[config.mk]
export PLATFORM = asap7
export DESIGN_NAME = temp_comp_gen_flat
export DESIGN_NICKNAME = d
export VERILOG_FILES = /design/src/rtl/ac_pkg.sv /design/src/rtl/temp_comp_gen_if.sv /design/src/rtl/temp_moving_avg.sv /design/src/rtl/temp_comp_gen.sv /design/src/flat_wrapper.sv
export SDC_FILE = /design/constraint.sdc
export NUM_CORES = 1
export LEC_CHECK = 0
export CAP_MARGIN = 30
export CORE_ASPECT_RATIO = 2
export CORE_MARGIN = 2.5
export CORE_UTILIZATION = 55
export CORNER = TC
export CTS_CLUSTER_DIAMETER = 40
export DETAILED_ROUTE_END_ITERATION = 10
export DONT_BUFFER_PORTS = 1
export GPL_ROUTABILITY_DRIVEN = 1
export PLACE_DENSITY_LB_ADDON = 0.1
export REMOVE_ABC_BUFFERS = 1
export SETUP_SLACK_MARGIN = 20.0
export SYNTH_ARGS = -nofsm -noshare
export SYNTH_HDL_FRONTEND = slang
export SYNTH_SLANG_ARGS = --single-unit
[constraint.sdc]
# times in ps, capacitances in fF
create_clock -name clk -period 1550 [get_ports clk]
set_input_delay 232.5 -clock clk [delete_from_list [all_inputs] [get_ports clk]]
set_output_delay 232.5 -clock clk [all_outputs]
set_load 1 [all_outputs]
[src/rtl/ac_pkg.sv]
// Shared AC_Controller definitions: the temperature comparison codes carried on temp_comp.
package ac_pkg;

  typedef enum logic [1:0] {
    TC_EQUAL  = 2'b00,
    TC_LOWER  = 2'b01,
    TC_HIGHER = 2'b10
  } temp_comp_e;

endpackage

[src/rtl/temp_comp_gen_if.sv]
// Sensor/button inputs and comparison outputs of temp_comp_gen.
interface temp_comp_gen_if
  import ac_pkg::*;
#(
  parameter int W = 8
);

  logic         sample_valid;
  logic [W-1:0] temp_meas;
  logic         sp_up;
  logic         sp_down;
  logic [W-1:0] setpoint;
  logic         avg_valid;
  temp_comp_e   temp_comp;

  modport master (
    output sample_valid, temp_meas, sp_up, sp_down,
    input  setpoint, avg_valid, temp_comp
  );

  modport slave (
    input  sample_valid, temp_meas, sp_up, sp_down,
    output setpoint, avg_valid, temp_comp
  );

endinterface

[src/rtl/temp_moving_avg.sv]
// 4-sample moving average of raw temperature samples; avg_valid once the window is full.
module temp_moving_avg #(
  parameter int W = 8
) (
  input  logic         clk,
  input  logic         reset,
  input  logic         sample_valid,
  input  logic [W-1:0] sample,
  output logic [W-1:0] avg,
  output logic         avg_valid
);

  logic [3:0][W-1:0] window;
  logic [W+1:0]      sum;
  logic [W+1:0]      sum_next;
  logic [1:0]        fill;

  // Sum always contains window[3], so the subtraction never underflows.
  assign sum_next = sum + {2'b00, sample} - {2'b00, window[3]};

  always_ff @(posedge clk or posedge reset) begin
    if (reset) begin
      // NOTE: the window is real state (it seeds the partial sums), so it is reset like any register.
      window    <= '0;
      sum       <= '0;
      avg       <= '0;
      fill      <= '0;
      avg_valid <= 1'b0;
    end else if (sample_valid) begin
      window    <= {window[2:0], sample};
      sum       <= sum_next;
      avg       <= sum_next[W+1:2];
      if (fill == 2'd3) avg_valid <= 1'b1;
      else              fill      <= fill + 2'd1;
    end
  end

endmodule

[src/rtl/temp_comp_gen.sv]
// Setpoint register, hysteresis classifier and debounce FSM producing temp_comp for AC_Controller.
module temp_comp_gen
  import ac_pkg::*;
#(
  parameter int W       = 8,
  parameter int HYST    = 2,
  parameter int STABLE  = 3,
  parameter int SP_INIT = 22,
  parameter int SP_MIN  = 16,
  parameter int SP_MAX  = 30
) (
  input logic            clk,
  input logic            reset,
  temp_comp_gen_if.slave bus
);

  localparam int CW = $clog2(STABLE + 1);
  localparam logic signed [W+1:0] HYST_S = (W+2)'(HYST);
  localparam logic [W-1:0] SP_INIT_W = W'(SP_INIT);
  localparam logic [W-1:0] SP_MIN_W  = W'(SP_MIN);
  localparam logic [W-1:0] SP_MAX_W  = W'(SP_MAX);
  localparam logic [CW-1:0] STABLE_W = CW'(STABLE);

  logic [W-1:0]         avg;
  logic                 avg_valid;
  logic                 eval_q;
  logic [W-1:0]         sp;
  temp_comp_e           cur;
  temp_comp_e           last_c;
  temp_comp_e           cand;
  logic [CW-1:0]        cnt;
  logic [CW-1:0]        cnt_next;
  logic signed [W+1:0]  avg_s;
  logic signed [W+1:0]  sp_s;
  logic                 above_band;
  logic                 below_band;

  temp_moving_avg #(.W(W)) u_avg (
    .clk          (clk),
    .reset        (reset),
    .sample_valid (bus.sample_valid),
    .sample       (bus.temp_meas),
    .avg          (avg),
    .avg_valid    (avg_valid)
  );

  // Two extra bits keep sp+HYST and sp-HYST from wrapping at either end of the range.
  assign avg_s      = signed'({2'b00, avg});
  assign sp_s       = signed'({2'b00, sp});
  assign above_band = avg_s > (sp_s + HYST_S);
  assign below_band = avg_s < (sp_s - HYST_S);

  always_comb begin
    // NOTE: every always_comb output gets a default first so no path can infer a latch.
    cand     = TC_EQUAL;
    cnt_next = '0;
    case (cur)
      TC_HIGHER: cand = (avg_s > sp_s) ? TC_HIGHER : (below_band ? TC_LOWER : TC_EQUAL);
      TC_LOWER:  cand = (avg_s < sp_s) ? TC_LOWER : (above_band ? TC_HIGHER : TC_EQUAL);
      default:   cand = above_band ? TC_HIGHER : (below_band ? TC_LOWER : TC_EQUAL);
    endcase
    if (cand == cur)         cnt_next = '0;
    else if (cand != last_c) cnt_next = CW'(1);
    else                     cnt_next = cnt + CW'(1);
  end

  always_ff @(posedge clk or posedge reset) begin
    if (reset) begin
      // NOTE: state registers use non-blocking assignments so every update sees pre-edge values.
      sp     <= SP_INIT_W;
      cur    <= TC_EQUAL;
      last_c <= TC_EQUAL;
      cnt    <= '0;
      eval_q <= 1'b0;
    end else begin
      eval_q <= bus.sample_valid;
      if (bus.sp_up && !bus.sp_down && sp < SP_MAX_W)      sp <= sp + 1'b1;
      else if (bus.sp_down && !bus.sp_up && sp > SP_MIN_W) sp <= sp - 1'b1;
      // One evaluation per accepted sample, using the average registered on the previous edge.
      if (eval_q && avg_valid) begin
        last_c <= cand;
        if (cnt_next == STABLE_W) begin
          cur <= cand;
          cnt <= '0;
        end else begin
          cnt <= cnt_next;
        end
      end
    end
  end

  assign bus.setpoint  = sp;
  assign bus.avg_valid = avg_valid;
  assign bus.temp_comp = cur;

endmodule
[src/flat_wrapper.sv]
// flat-port wrapper written by rule: the top's interface ports become plain ports
module temp_comp_gen_flat import ac_pkg::*;
#(
  parameter int W       = 8,
  parameter int HYST    = 2,
  parameter int STABLE  = 3,
  parameter int SP_INIT = 22,
  parameter int SP_MIN  = 16,
  parameter int SP_MAX  = 30
)
  (clk, reset, bus_sample_valid, bus_temp_meas, bus_sp_up, bus_sp_down, bus_setpoint, bus_avg_valid, bus_temp_comp);
  temp_comp_gen_if #(.W(W)) bus_i ();
  input logic clk;
  input logic reset;
  input wire logic [$bits(bus_i.sample_valid)-1:0] bus_sample_valid;
  input wire logic [$bits(bus_i.temp_meas)-1:0] bus_temp_meas;
  input wire logic [$bits(bus_i.sp_up)-1:0] bus_sp_up;
  input wire logic [$bits(bus_i.sp_down)-1:0] bus_sp_down;
  output wire logic [$bits(bus_i.setpoint)-1:0] bus_setpoint;
  output wire logic [$bits(bus_i.avg_valid)-1:0] bus_avg_valid;
  output wire logic [$bits(bus_i.temp_comp)-1:0] bus_temp_comp;
  assign bus_i.sample_valid = bus_sample_valid;
  assign bus_i.temp_meas = bus_temp_meas;
  assign bus_i.sp_up = bus_sp_up;
  assign bus_i.sp_down = bus_sp_down;
  assign bus_setpoint = bus_i.setpoint;
  assign bus_avg_valid = bus_i.avg_valid;
  assign bus_temp_comp = bus_i.temp_comp;
  temp_comp_gen #(.W(W), .HYST(HYST), .STABLE(STABLE), .SP_INIT(SP_INIT), .SP_MIN(SP_MIN), .SP_MAX(SP_MAX)) u_core (.clk(clk), .reset(reset), .bus(bus_i));
endmodule
# --- Word level (Yosys, flattened, before mapping) ---
# Cells that the tools add are included.
classes:
  n_reduce_logical: 11
  add_sub_neg: 8
  n_eq_ne: 6
  bitwise_logic: 1
  n_lt_le_gt_ge: 6
  n_mux: 11
op_table:
  columns: ["op", "count"]
  rows:
  - ["2-to-1 mux 8 bit", 2]
  - ["2-to-1 mux 2 bit", 7]
  - ["adder 10 x 8 -> 10 bit", 1]
  - ["> comparator 9 x 10 -> 1 bit", 1]
  - ["< comparator 9 x 10 -> 1 bit", 1]
  - ["subtractor 10 x 8 -> 10 bit", 1]
  - ["adder 8 x 2 -> 9 bit (second input constant)", 1]
  - ["subtractor 8 x 2 -> 9 bit (second input constant)", 1]
  - ["adder 8 x 1 -> 8 bit (second input constant)", 1]
  - ["> comparator 8 x 5 -> 1 bit (second input constant)", 1]
  - ["> comparator 8 bit", 1]
  - ["< comparator 8 x 5 -> 1 bit (second input constant)", 1]
  - ["< comparator 8 bit", 1]
  - ["subtractor 8 x 1 -> 8 bit (second input constant)", 1]
  - ["equality test 2 bit (second input constant)", 3]
  - ["AND reduction 2 bit", 3]
  - ["logical AND 1 bit", 5]
  - ["adder 2 x 1 -> 2 bit (second input constant)", 2]
  - ["one-hot mux 2 bit (2 select lines)", 1]
  - ["equality test 2 x 1 -> 1 bit (second input constant)", 1]
  - ["equality test 2 bit", 1]
  - ["logical NOT 1 bit", 2]
  - ["inequality test 2 bit", 1]
  - ["nonzero test 2 bit", 1]
  - ["other kinds (2)", 2]
word_totals:
  output_inout_bits: 11
  ff_bits: 68
  input_bits: 13
  wordCells: 56

# --- Logic depth before layout (Yosys ltp) ---
# Gate-level depths: netlist (run 1).
logic_depth:
  word_depth: 10
  ltp_mapped: 17
  depth_no_buf: 17

# --- Hierarchy ---
# From an unflattened synthesis (run 1), not the netlist that was laid out.
hier_totals:
  hier_cells: 473
  hier_area_um2: 64.385
by_module_without_submodules:
  columns: ["module", "seq_area_each_um2", "n_inst", "cells_per_inst", "area_each_um2"]
  rows:
  - ["temp_moving_avg", 17.059, 1, 257, 37.354]
  - ["temp_comp_gen", 5.686, 1, 216, 27.031]

# --- Least setup slack after synthesis (run 1) ---
# OpenSTA, ideal clock, no wires.
synth_timing:
  path_type: "input port to flip-flop"
  startpoint: "input port bus_temp_meas[2]"
  endpoint: "register u_core.u_avg.avg[7]"
  t_arrival_ps: 684.5
  slack_ps: 846.7
  required_ps: 1531.1
  cell_stages: 16
  n_path_buf: 0
  setup_ps: 18.9
  path_cell_list: "INVx1 FAx1 MAJx2 MAJx2 FAx1 INVx1 FAx1 INVx1 FAx1 INVx1 FAx1 INVx1 FAx1 XNOR2x2 AND2x2 XNOR2x2"
synth_via:
  elab_chain_cells: 2
synth_lines:
  columns: ["element", "line_no", "rtl"]
  rows:
  - ["start: declaration", "flat_wrapper.sv:16", "input wire logic [$bits(bus_i.temp_meas)-1:0] bus_temp_meas;"]
  - ["adder 10 x 8 -> 10 bit", "temp_moving_avg.sv:19", "assign sum_next = sum + {2'b00, sample} - {2'b00, window[3]};"]
  - ["subtractor 10 x 8 -> 10 bit", "temp_moving_avg.sv:19", null]
  - ["end signal: assignment", "temp_moving_avg.sv:32", "avg <= sum_next[W+1:2];"]
  - ["end: declaration", "temp_moving_avg.sv:9", "output logic [W-1:0] avg,"]
# Every way passes these cells.
# A chain may end at the register's enable or synchronous reset.

# --- Final worst setup path (run 1) ---
# Same ends and word-level chain as after synthesis.

==> flow_summary_export.csv, run 1 <==
group,metric,value,unit
cts,holdBufCountCts,0,
logic_synthesis,synth-main-ff-cell,"DFFASRHQNx1",
logic_synthesis,ys_seq_area_frac,0.3797,
global_route,grt_overflow,0,
timing,worst-slew-pin-transition,207.4,ps
routing,vias,3671,
critical_path,worstPathArrival,705,ps
critical_path,path_class,"input port to flip-flop",
critical_path,crit_start,"bus_temp_meas[2]",
finish,area_growth,9.662,%
cts,cts_buffer_depth,2,
timing,setup_viol,0,
cts,cts_setup_buffers,0,
cts,cts_htree_levels,3,
global_route,grt_busiest_layer,"M3",
floorplanning,die-area,244.6,um^2
worst_hold_path,hold_path.class,"flip-flop to flip-flop",
floorplanning,rows,53,
floorplanning,core,104.3,um^2
routing,drtPass1Iterations,4,
routing,drc,0,
routing,wl_per_cell,1.889,um
logic_synthesis,synth-seq-cells,60,
floorplanning,die_height,19.76,um
logic_synthesis,syn_avg_cell_area,0.1447,um^2
cts,clock_sinks,60,
place,place_inst,560,
critical_path,cp_max_fo,2,
timing,finalSetupTns,0,ps
critical_path,end_kind,"flip-flop",
cts,cts_made_buffers,9,
routing,ant_nets,0,
routing,drt-vias-per-instance,6.384,
critical_path,required,1592,ps
logic_synthesis,ys.warnings.count,1,
place,gp_congestion,0.5882,
timing,maxSlewHeadroom,0.3520,
place,dp_hpwl,852.2,um
power_and_ir_drop,ir_drop,0.9046,mV
finish,most-common-layout-cells,"DFFASRHQNx1 (60), TIEHIx1 (60), INVx1 (47)",
critical_path,slowest_delay,87,ps
power_and_ir_drop,leakage,41.12,nW
timing,slew_violations,0,
cts,postCtsResizedCells,0,
critical_path,worstSetupStartpointType,"input port",
cts,clk_pin_slew,21,ps
outcome,run_status,"complete, no violations",
floorplanning,io_pins,24,
floorplanning,die_x,12.38,um
place,io_buffers,0,
timing,clock.fmax,1.507,GHz
power_and_ir_drop,total_power,0.0002858,W
critical_path,crit_path_frequent_cell,"FAx1",
timing,rsz0062_at_grt,"false",
floorplanning,start_util,0.5743,
power_and_ir_drop,power_density,4350,nW/um^2
logic_synthesis,async_flop_share,1.000,
cts,cts-root-buf,"BUFx4",
cts,cts_tree,"done",
global_route,grt_max_degree,61,
critical_path,r2r-start,"u_core.u_avg.avg[0]$_DFFE_PP0P_",
critical_path,path_buf_inv,5,
routing,drt_wl_total,1086,um
finish,antenna_cells,0,
critical_path,worstPathCellList,"INVx1, FAx1, MAJx2, MAJx2, FAx1, INVx1, FAx1, INVx1, FAx1, INVx1, FAx1, INVx1, FAx1, XNOR2x2, AND2x2, XNOR2x2",
worst_hold_path,hold_depth,1,
timing,fin_hold_ws,55.08,ps
global_route,grt_pass1_vias,3600,
global_route,grt_pass1_wl,1753,um
timing,fin_skew,4.166,ps
global_route,use_m2,0.09305,
cts,clk_latency,61,ps
critical_path,slowest_stage,"FAx1",
flow_run,max_cap_viol_count,0,
logic_synthesis,syn_inst,414,
critical_path,critPathTopFamily,"adder cells",
finish,final_cell_count_no_fill,575,
logic_synthesis,yosysUniqueCellTypes,43,
timing,min_period,663.5,ps
global_route,grt_util_m3,0.1339,
routing,drtIter0Drc,84,
timing,fin_crit_sh,0.4281,
timing,finalHoldViolCount,0,
critical_path,reg2reg_depth,15,
worst_hold_path,hold_start,"u_core.u_avg.window[11]$_DFFE_PP0P_",
global_route,use_m4,0.02172,
finish,drive_gt1_frac,0.3092,
finish,fin_util,0.6298,
critical_path,worst-path-stages,16,
logic_synthesis,synthesis.area,59.91,um^2
finish,fin_nets,493,
global_route,grtUsageTotal,0.05567,
## layer usage
metal	part of all wire	routed length (um)
M5	0.037	40
M4	0.077	84
M3	0.58	635
M2	0.30	325
M6	0	0
M7	0	0
## cell type report
cell class	count	area, um^2
clock buffers	13	1.575
flip-flops and latches	60	22.74
multi-input cells	281	33.04
well taps	106	3.091
repair buffers	1	0.08748
fillers	598	38.62
clock inverters	2	0.1895
tie cells	60	2.624
inverters	52	2.347
## flip-flops by register name, indices dropped and copies added (netlist names)
name and cells:
u_core.u_avg.avg_valid 1, u_core.last_c 2, u_core.cnt 2, u_core.eval_q 1
u_core.u_avg.sum 2, u_core.u_avg.window 32, u_core.bus.setpoint 8, u_core.u_avg.avg 8
u_core.bus.temp_comp 2, u_core.u_avg.fill 2
## cell usage after synthesis (4+ instances only)
cell          n  area (um^2)
OR3x1        11       0.9623
INVx1        49        2.143
AND2x2       38        3.324
NOR2x1        6       0.5249
AO21x1       12        1.050
AND5x1        4       0.4666
OA21x2       28        2.858
OR4x1         5       0.5103
AND4x1        9       0.9185
XNOR2x2      22        3.528
NAND2x1      38        3.324
AOI21x1      23        2.683
AND3x1       10       0.8748
FAx1         15        3.062
OR2x2         7       0.6124
BUFx2        13       0.9477
XOR2x2        8        1.283
MAJx2         4       0.5249
OA31x2        4       0.8748
DFFASRHQNx1  60        22.74
AO22x1        4       0.5249
## cells by family after synthesis
| logic type | synth area share |
|---|---|
| buffers and inverters | 0.06814 |
| adder cells (fa/ha/maj) | 0.05987 |
| AND/OR/NAND/NOR | 0.2127 |
| other | 0.0007301 |
| flip-flops | 0.3797 |
| AO/OA/AOI/OAI | 0.1927 |
| XOR/XNOR | 0.08615 |
## report_power, final
group	switching (W)	leakage, nW	total [W]	internal [W]
clock network	0.0000166	2.23	0.0000358	0.0000192
registers	0.0000252	11.4	0.0000841	0.0000589
logic	0.0000785	27.5	0.000166	0.0000874
total	0.000120	41.1	0.000286	0.000166
## worst register-to-register path: cells and delay by family (launching register included)
kind,cells,stage delay [ps]
simple gates,1,20
xor+xnor,2,69
flops,1,84
buf+inv,4,84
fa+ha+maj,8,303
## stage by stage
stage                     cell area, um^2  setup slack, ps
after global routing                65.70            864.9
final                               65.70            886.5
after floorplan                     60.73            845.9
after CTS                           65.70            884.9
after global placement              63.93            826.3
after detailed placement            63.93            821.3
## path summary, 6_finish.rpt
kind                                                       end  slack (ps)
min in group asynchronous   u_core.u_avg.window[3]$_DFFE_PP0P_         200
max                            u_core.u_avg.avg[7]$_DFFE_PP0P_         887
max reg2reg                    u_core.u_avg.avg[7]$_DFFE_PP0P_         973
min reg2reg                u_core.u_avg.window[11]$_DFFE_PP0P_          55
max in group asynchronous   u_core.bus.setpoint[4]$_DFFE_PP1P_        1267
min                        u_core.u_avg.window[11]$_DFFE_PP0P_          55
Power figures use the tool's default switching activity.
==> run 2, diff against run 1 <==
clock period = 636 ps   (was 1550 ps; I/O delays follow)
==> run 2 against run 1 <==
Wire length up 4.8%. Die area unchanged. Critical path depth up 1. Combinational power up 150%. Largest power group unchanged.
==> flow_summary_export.csv, run 2 (synthesis gave the netlist of run 1 again) <==
group,metric,value,unit
outcome,run_status,"complete, no violations",
timing,clock.fmax,1.712,GHz
flow_run,max_cap_viol_count,0,
global_route,grt_pass1_wl,1801,um
floorplanning,die_x,12.38,um
floorplanning,die-area,244.6,um^2
cts,holdBufCountCts,0,
finish,regMostFlops,"u_core.u_avg.window",
floorplanning,io_pins,24,
routing,drt_wl_total,1138,um
routing,drc,0,
timing,fin_crit_sh,0.9183,
timing,worst-slew-pin-transition,216.8,ps
cts,postCtsResizedCells,0,
routing,drt-vias-per-instance,6.440,
critical_path,r2r_slack,52,ps
place,dp_hpwl,907.6,um
floorplanning,die_height,19.76,um
routing,drtPass1Iterations,3,
routing,ant_nets,0,
place,io_buffers,0,
timing,fin_skew,4.303,ps
floorplanning,core,104.3,um^2
finish,most-common-layout-cells,"DFFASRHQNx1 (60), TIEHIx1 (60), INVx1 (47)",
cts,clk_pin_slew,23,ps
critical_path,path_class,"flip-flop to flip-flop",
cts,cts_made_buffers,9,
timing,slew_violations,0,
finish,n_fill_cell,545,
cts,cts_htree_levels,3,
power_and_ir_drop,power_density,10590,nW/um^2
critical_path,required,681,ps
cts,cts-root-buf,"BUFx4",
timing,min_period,584.0,ps
floorplanning,rows,53,
cts,clk_latency,63,ps
power_and_ir_drop,ir_drop,2.287,mV
cts,cts_tree,"done",
timing,finalHoldViolCount,0,
cts,cts_buffer_depth,2,
finish,fin_nets,494,
power_and_ir_drop,leakage,41.00,nW
power_and_ir_drop,total_power,0.0006980,W
routing,wl_per_cell,1.972,um
finish,antenna_cells,0,
floorplanning,start_util,0.5743,
finish,drive_gt1_frac,0.3121,
routing,drtIter0Drc,153,
timing,maxSlewHeadroom,0.3226,
timing,setup_viol,0,
place,gp_congestion,0.5932,
finish,largest_reg_flops,32,
global_route,grt_pass1_vias,3585,
global_route,grtUsageTotal,0.05728,
routing,vias,3716,
critical_path,reg2reg_depth,17,
timing,rsz0062_at_grt,"false",
worst_hold_path,hold_path.class,"input port to flip-flop",
critical_path,worstSetupStartpointType,"flip-flop",
cts,clock_sinks,60,
cts,cts_setup_buffers,0,
global_route,grt_max_degree,49,
critical_path,end_kind,"flip-flop",
finish,area_growth,9.978,%
timing,finalSetupTns,0,ps
global_route,grt_overflow,0,
critical_path,worstPathArrival,629,ps
worst_hold_path,hold_depth,0,
critical_path,cp_max_fo,2,
## run 2: changes by cell type in the layout (fill, tap and decap cells not counted), sizes merged
cell	change
BUF	-2
INV	+3
CKINVDC	+1
## run 2: area by class of cell
type / instances / area [um^2] / share of cell area
Clock buffer: 10 / 1.094 / 0.01660
Clock inverter: 6 / 0.7727 / 0.01173
Tap cell: 106 / 3.091 / 0.04691
Inverter: 52 / 2.347 / 0.03563
Tie cell: 60 / 2.624 / 0.03983
Multi-Input combinational cell: 281 / 33.04 / 0.5014
Sequential cell: 60 / 22.74 / 0.3452
Timing Repair Buffer: 2 / 0.1750 / 0.002655
## run 2: critical path, cell delays in order (launching register included)
cell and delay (ps):
DFFASRHQNx1 67, INVx1 19, FAx1 65, FAx1 42
MAJx2 42, MAJx2 30, FAx1 21, INVx1 22
FAx1 26, INVx1 20, FAx1 25, INVx1 21
FAx1 25, INVx1 22, FAx1 29, XNOR2x2 41
AND2x2 20, XNOR2x2 28
## run 2: worst paths after layout
| check | from | to |
|---|---|---|
| worst max-delay path | u_core.u_avg.sum[1]$_DFFE_PP0P_ | u_core.u_avg.avg[7]$_DFFE_PP0P_ |
| worst min-delay path | bus_sample_valid | u_core.eval_q$_DFF_PP0_ |
| worst max register to register | u_core.u_avg.sum[1]$_DFFE_PP0P_ | u_core.u_avg.avg[7]$_DFFE_PP0P_ |
| worst min register to register | u_core.u_avg.window[10]$_DFFE_PP0P_ | u_core.u_avg.window[10]$_DFFE_PP0P_ |
| max in group asynchronous | reset | u_core.u_avg.avg[5]$_DFFE_PP0P_ |
| min in group asynchronous | reset | u_core.u_avg.window[5]$_DFFE_PP0P_ |
## run 2: metrics by stage
stage,util,cell area (um^2),hold slack [ps],setup WS [ps],instances
after floorplan,-,60.73,53.71,68.97,453
after global placement,0.6137,64.02,55.15,48.84,561
after detailed placement,0.6137,64.02,56.03,42.39,561
after CTS,0.6316,65.89,18.56,50.71,577
after global routing,0.6316,65.89,17.71,26.10,577
final,0.6316,65.89,22.85,51.98,577
## run 2: routing by layer
metal	wire (um)	up-vias	global-route usage
M1	-	1394	-
M2	339	2158	0.09600
M3	683	143	0.1396
M4	77	21	0.01909
M5	37	0	0.01874
M6	0	0	0
M7	0	-	0
## run 2: where the power goes
| group | leakage [nW] | switching [W] | internal [W] | total, W |
|---|---|---|---|---|
| logic | 27.6 | 0.000199 | 0.000214 | 0.000413 |
| registers | 11.4 | 0.0000595 | 0.000143 | 0.000203 |
| clock network | 1.99 | 0.0000466 | 0.0000358 | 0.0000824 |
| total | 41.0 | 0.000305 | 0.000393 | 0.000698 |
==> run 3, diff against run 2 <==
clock period = 656 ps   (was 636 ps; I/O delays follow)
==> run 3 against run 2 <==
Final cell count decreased by 0.17%. Combinational power is 5% lower. Core utilization fell by 0.13 points. Hold slack got worse by 0.31 ps. Critical path type unchanged. Critical path depth unchanged. Flip-flop and latch count stayed put. Design area is 0.20% lower. Register-to-register slack gained 21 ps. Highest routed layer unchanged. Largest cell class unchanged.
==> flow_summary_export.csv, run 3 (synthesis gave the netlist of run 1 again) <==
group,metric,value,unit
outcome,run_status,"complete, no violations",
floorplanning,die_x,12.38,um
timing,fin_crit_sh,0.8883,
critical_path,path_class,"flip-flop to flip-flop",
cts,cts_setup_buffers,0,
routing,drt-vias-per-instance,6.458,
place,io_buffers,0,
routing,wl_per_cell,1.927,um
cts,clk_pin_slew,21,ps
cts,postCtsResizedCells,0,
timing,maxSlewHeadroom,0.3570,
critical_path,critPathTopFamily,"adder cells",
global_route,grt_pass1_vias,3694,
critical_path,worstPathArrival,628,ps
finish,regMostFlops,"u_core.u_avg.window",
timing,setup_viol,0,
floorplanning,die-area,244.6,um^2
critical_path,cp_max_fo,2,
cts,clock_sinks,60,
timing,finalHoldViolCount,0,
routing,drt_wl_total,1110,um
critical_path,timing.rr.end,"u_core.u_avg.avg[7]$_DFFE_PP0P_",
floorplanning,die_height,19.76,um
timing,setup_ws,73.27,ps
floorplanning,start_util,0.5743,
finish,largest_reg_flops,32,
cts,cts_htree_levels,3,
worst_hold_path,hold_path.class,"input port to asynchronous set/reset pin",
global_route,grtUsageTotal,0.05776,
finish,area_growth,9.759,%
finish,most-common-layout-cells,"DFFASRHQNx1 (60), TIEHIx1 (60), INVx1 (47)",
floorplanning,core,104.3,um^2
cts,cts_tree,"done",
power_and_ir_drop,pwr-share-comb,0.580,
global_route,grt_max_degree,50,
critical_path,slowest_stage,"DFFASRHQNx1",
power_and_ir_drop,ir_drop,2.430,mV
finish,antenna_cells,0,
timing,worst-slew-pin-transition,205.7,ps
place,gp_congestion,0.5962,
power_and_ir_drop,switching_power,0.0002873,W
routing,vias,3720,
critical_path,path_buf_inv,5,
place,dp_hpwl,872.6,um
timing,clock.fmax,1.716,GHz
finish,regArea,22.74,um^2
power_and_ir_drop,clockPowerShare,0.128,
power_and_ir_drop,internal-power,0.0003924,W
place,place_inst,560,
finish,multi_input_area,33.04,um^2
power_and_ir_drop,power_density,10340,nW/um^2
power_and_ir_drop,leakage,41.17,nW
power_and_ir_drop,swShare,0.4227,
routing,drtIter0Drc,123,
power_and_ir_drop,total_power,0.0006798,W
finish,final_cell_count_no_fill,576,
floorplanning,rows,53,
critical_path,crit_path_frequent_cell,"FAx1",
cts,cts_made_buffers,9,
critical_path,r2r_slack,73,ps
critical_path,reg2reg_depth,17,
finish,fin_nets,493,
cts,clk_latency,62,ps
timing,min_period,582.7,ps
critical_path,worstPathCellList,"INVx1, FAx1, FAx1, MAJx2, MAJx2, FAx1, INVx1, FAx1, INVx1, FAx1, INVx1, FAx1, INVx1, FAx1, XNOR2x2, AND2x2, XNOR2x2",
place,pre_cts_ws,60.25,ps
critical_path,slowest_delay,66,ps
finish,drive_gt1_frac,0.3106,
cts,cts-root-buf,"BUFx4",
flow_run,max_cap_viol_count,0,
global_route,grt_overflow,0,
cts,holdBufCountCts,0,
routing,ant_nets,0,
power_and_ir_drop,p_seq_frac,0.292,
routing,drtPass1Iterations,4,
timing,fin_skew,4.158,ps
cts,cts_buffer_depth,2,
routing,drc,0,
critical_path,required,701,ps
critical_path,worstSetupStartpointType,"flip-flop",
timing,finalSetupTns,0,ps
timing,slew_violations,0,
floorplanning,io_pins,24,
critical_path,r2r-start,"u_core.u_avg.sum[1]$_DFFE_PP0P_",
global_route,grt_pass1_wl,1823,um
critical_path,end_kind,"flip-flop",
finish,n_fill_cell,573,
timing,rsz0062_at_grt,"false",
[run 3: changes by cell type in the layout (fill, tap and decap cells not counted), sizes merged]
cell and delta:
BUF +3, CKINVDC -1, INV -3
[run 3: per-stage QoR]
stage               hold slack (ps)  utilization  cell area [um^2]
finish                        22.54       0.6303             65.76
global route                  20.10       0.6303             65.76
CTS                           20.78       0.6303             65.76
detailed placement            55.59       0.6129             63.93
global placement              55.30       0.6129             63.93
floorplan                     53.71            -             60.73
[run 3: final cells by class]
type	instances	share of cell area
inverter	52	0.03570
clock buffer	14	0.02506
timing repair buffer	1	0.001330
multi-input combinational	281	0.5024
tie	60	0.03991
sequential	60	0.3459
clock inverter	2	0.002661
tap	106	0.04701
[run 3: worst max-delay path by stage]
stage,cells past startpoint,to,startpoint,slack (ps)
2_1_floorplan,16,u_core.u_avg.avg[7]$_DFFE_PP0P_,bus_temp_meas[2],86
3_3_place_gp,16,u_core.u_avg.avg[7]$_DFFE_PP0P_,bus_temp_meas[1],66
3_5_place_dp,16,u_core.u_avg.avg[7]$_DFFE_PP0P_,bus_temp_meas[1],60
4_1_cts,17,u_core.u_avg.avg[7]$_DFFE_PP0P_,u_core.u_avg.sum[1]$_DFFE_PP0P_,70
5_1_grt,17,u_core.u_avg.avg[7]$_DFFE_PP0P_,u_core.u_avg.sum[1]$_DFFE_PP0P_,46
6_report,17,u_core.u_avg.avg[7]$_DFFE_PP0P_,u_core.u_avg.sum[1]$_DFFE_PP0P_,73
[run 3: power groups by stage]
stage	registers [W]	clock network (W)	logic [W]
floorplan	0.000191	0	0.000361
global placement	0.000201	0	0.000389
detailed placement	0.000202	0	0.000393
CTS	0.000199	0.0000878	0.000394
global route	0.000202	0.0000909	0.000414
finish	0.000199	0.0000867	0.000394
[run 3: worst register-to-register path, stage by stage (launching register included)]
cell and delay (ps):
DFFASRHQNx1 66, INVx1 19, FAx1 66, FAx1 43, MAJx2 42, MAJx2 30
FAx1 21, INVx1 21, FAx1 27, INVx1 20, FAx1 25, INVx1 21
FAx1 24, INVx1 21, FAx1 29, XNOR2x2 41, AND2x2 20, XNOR2x2 28
[run 3: routing by layer]
layer  vias up  routed length (um)  track usage
M7           -                   0            0
M6           0                   0            0
M5           0                  40      0.02020
M4          24                  75      0.01958
M3         131                 663       0.1377
M2        2176                 331      0.09909
M1        1389                   -            -
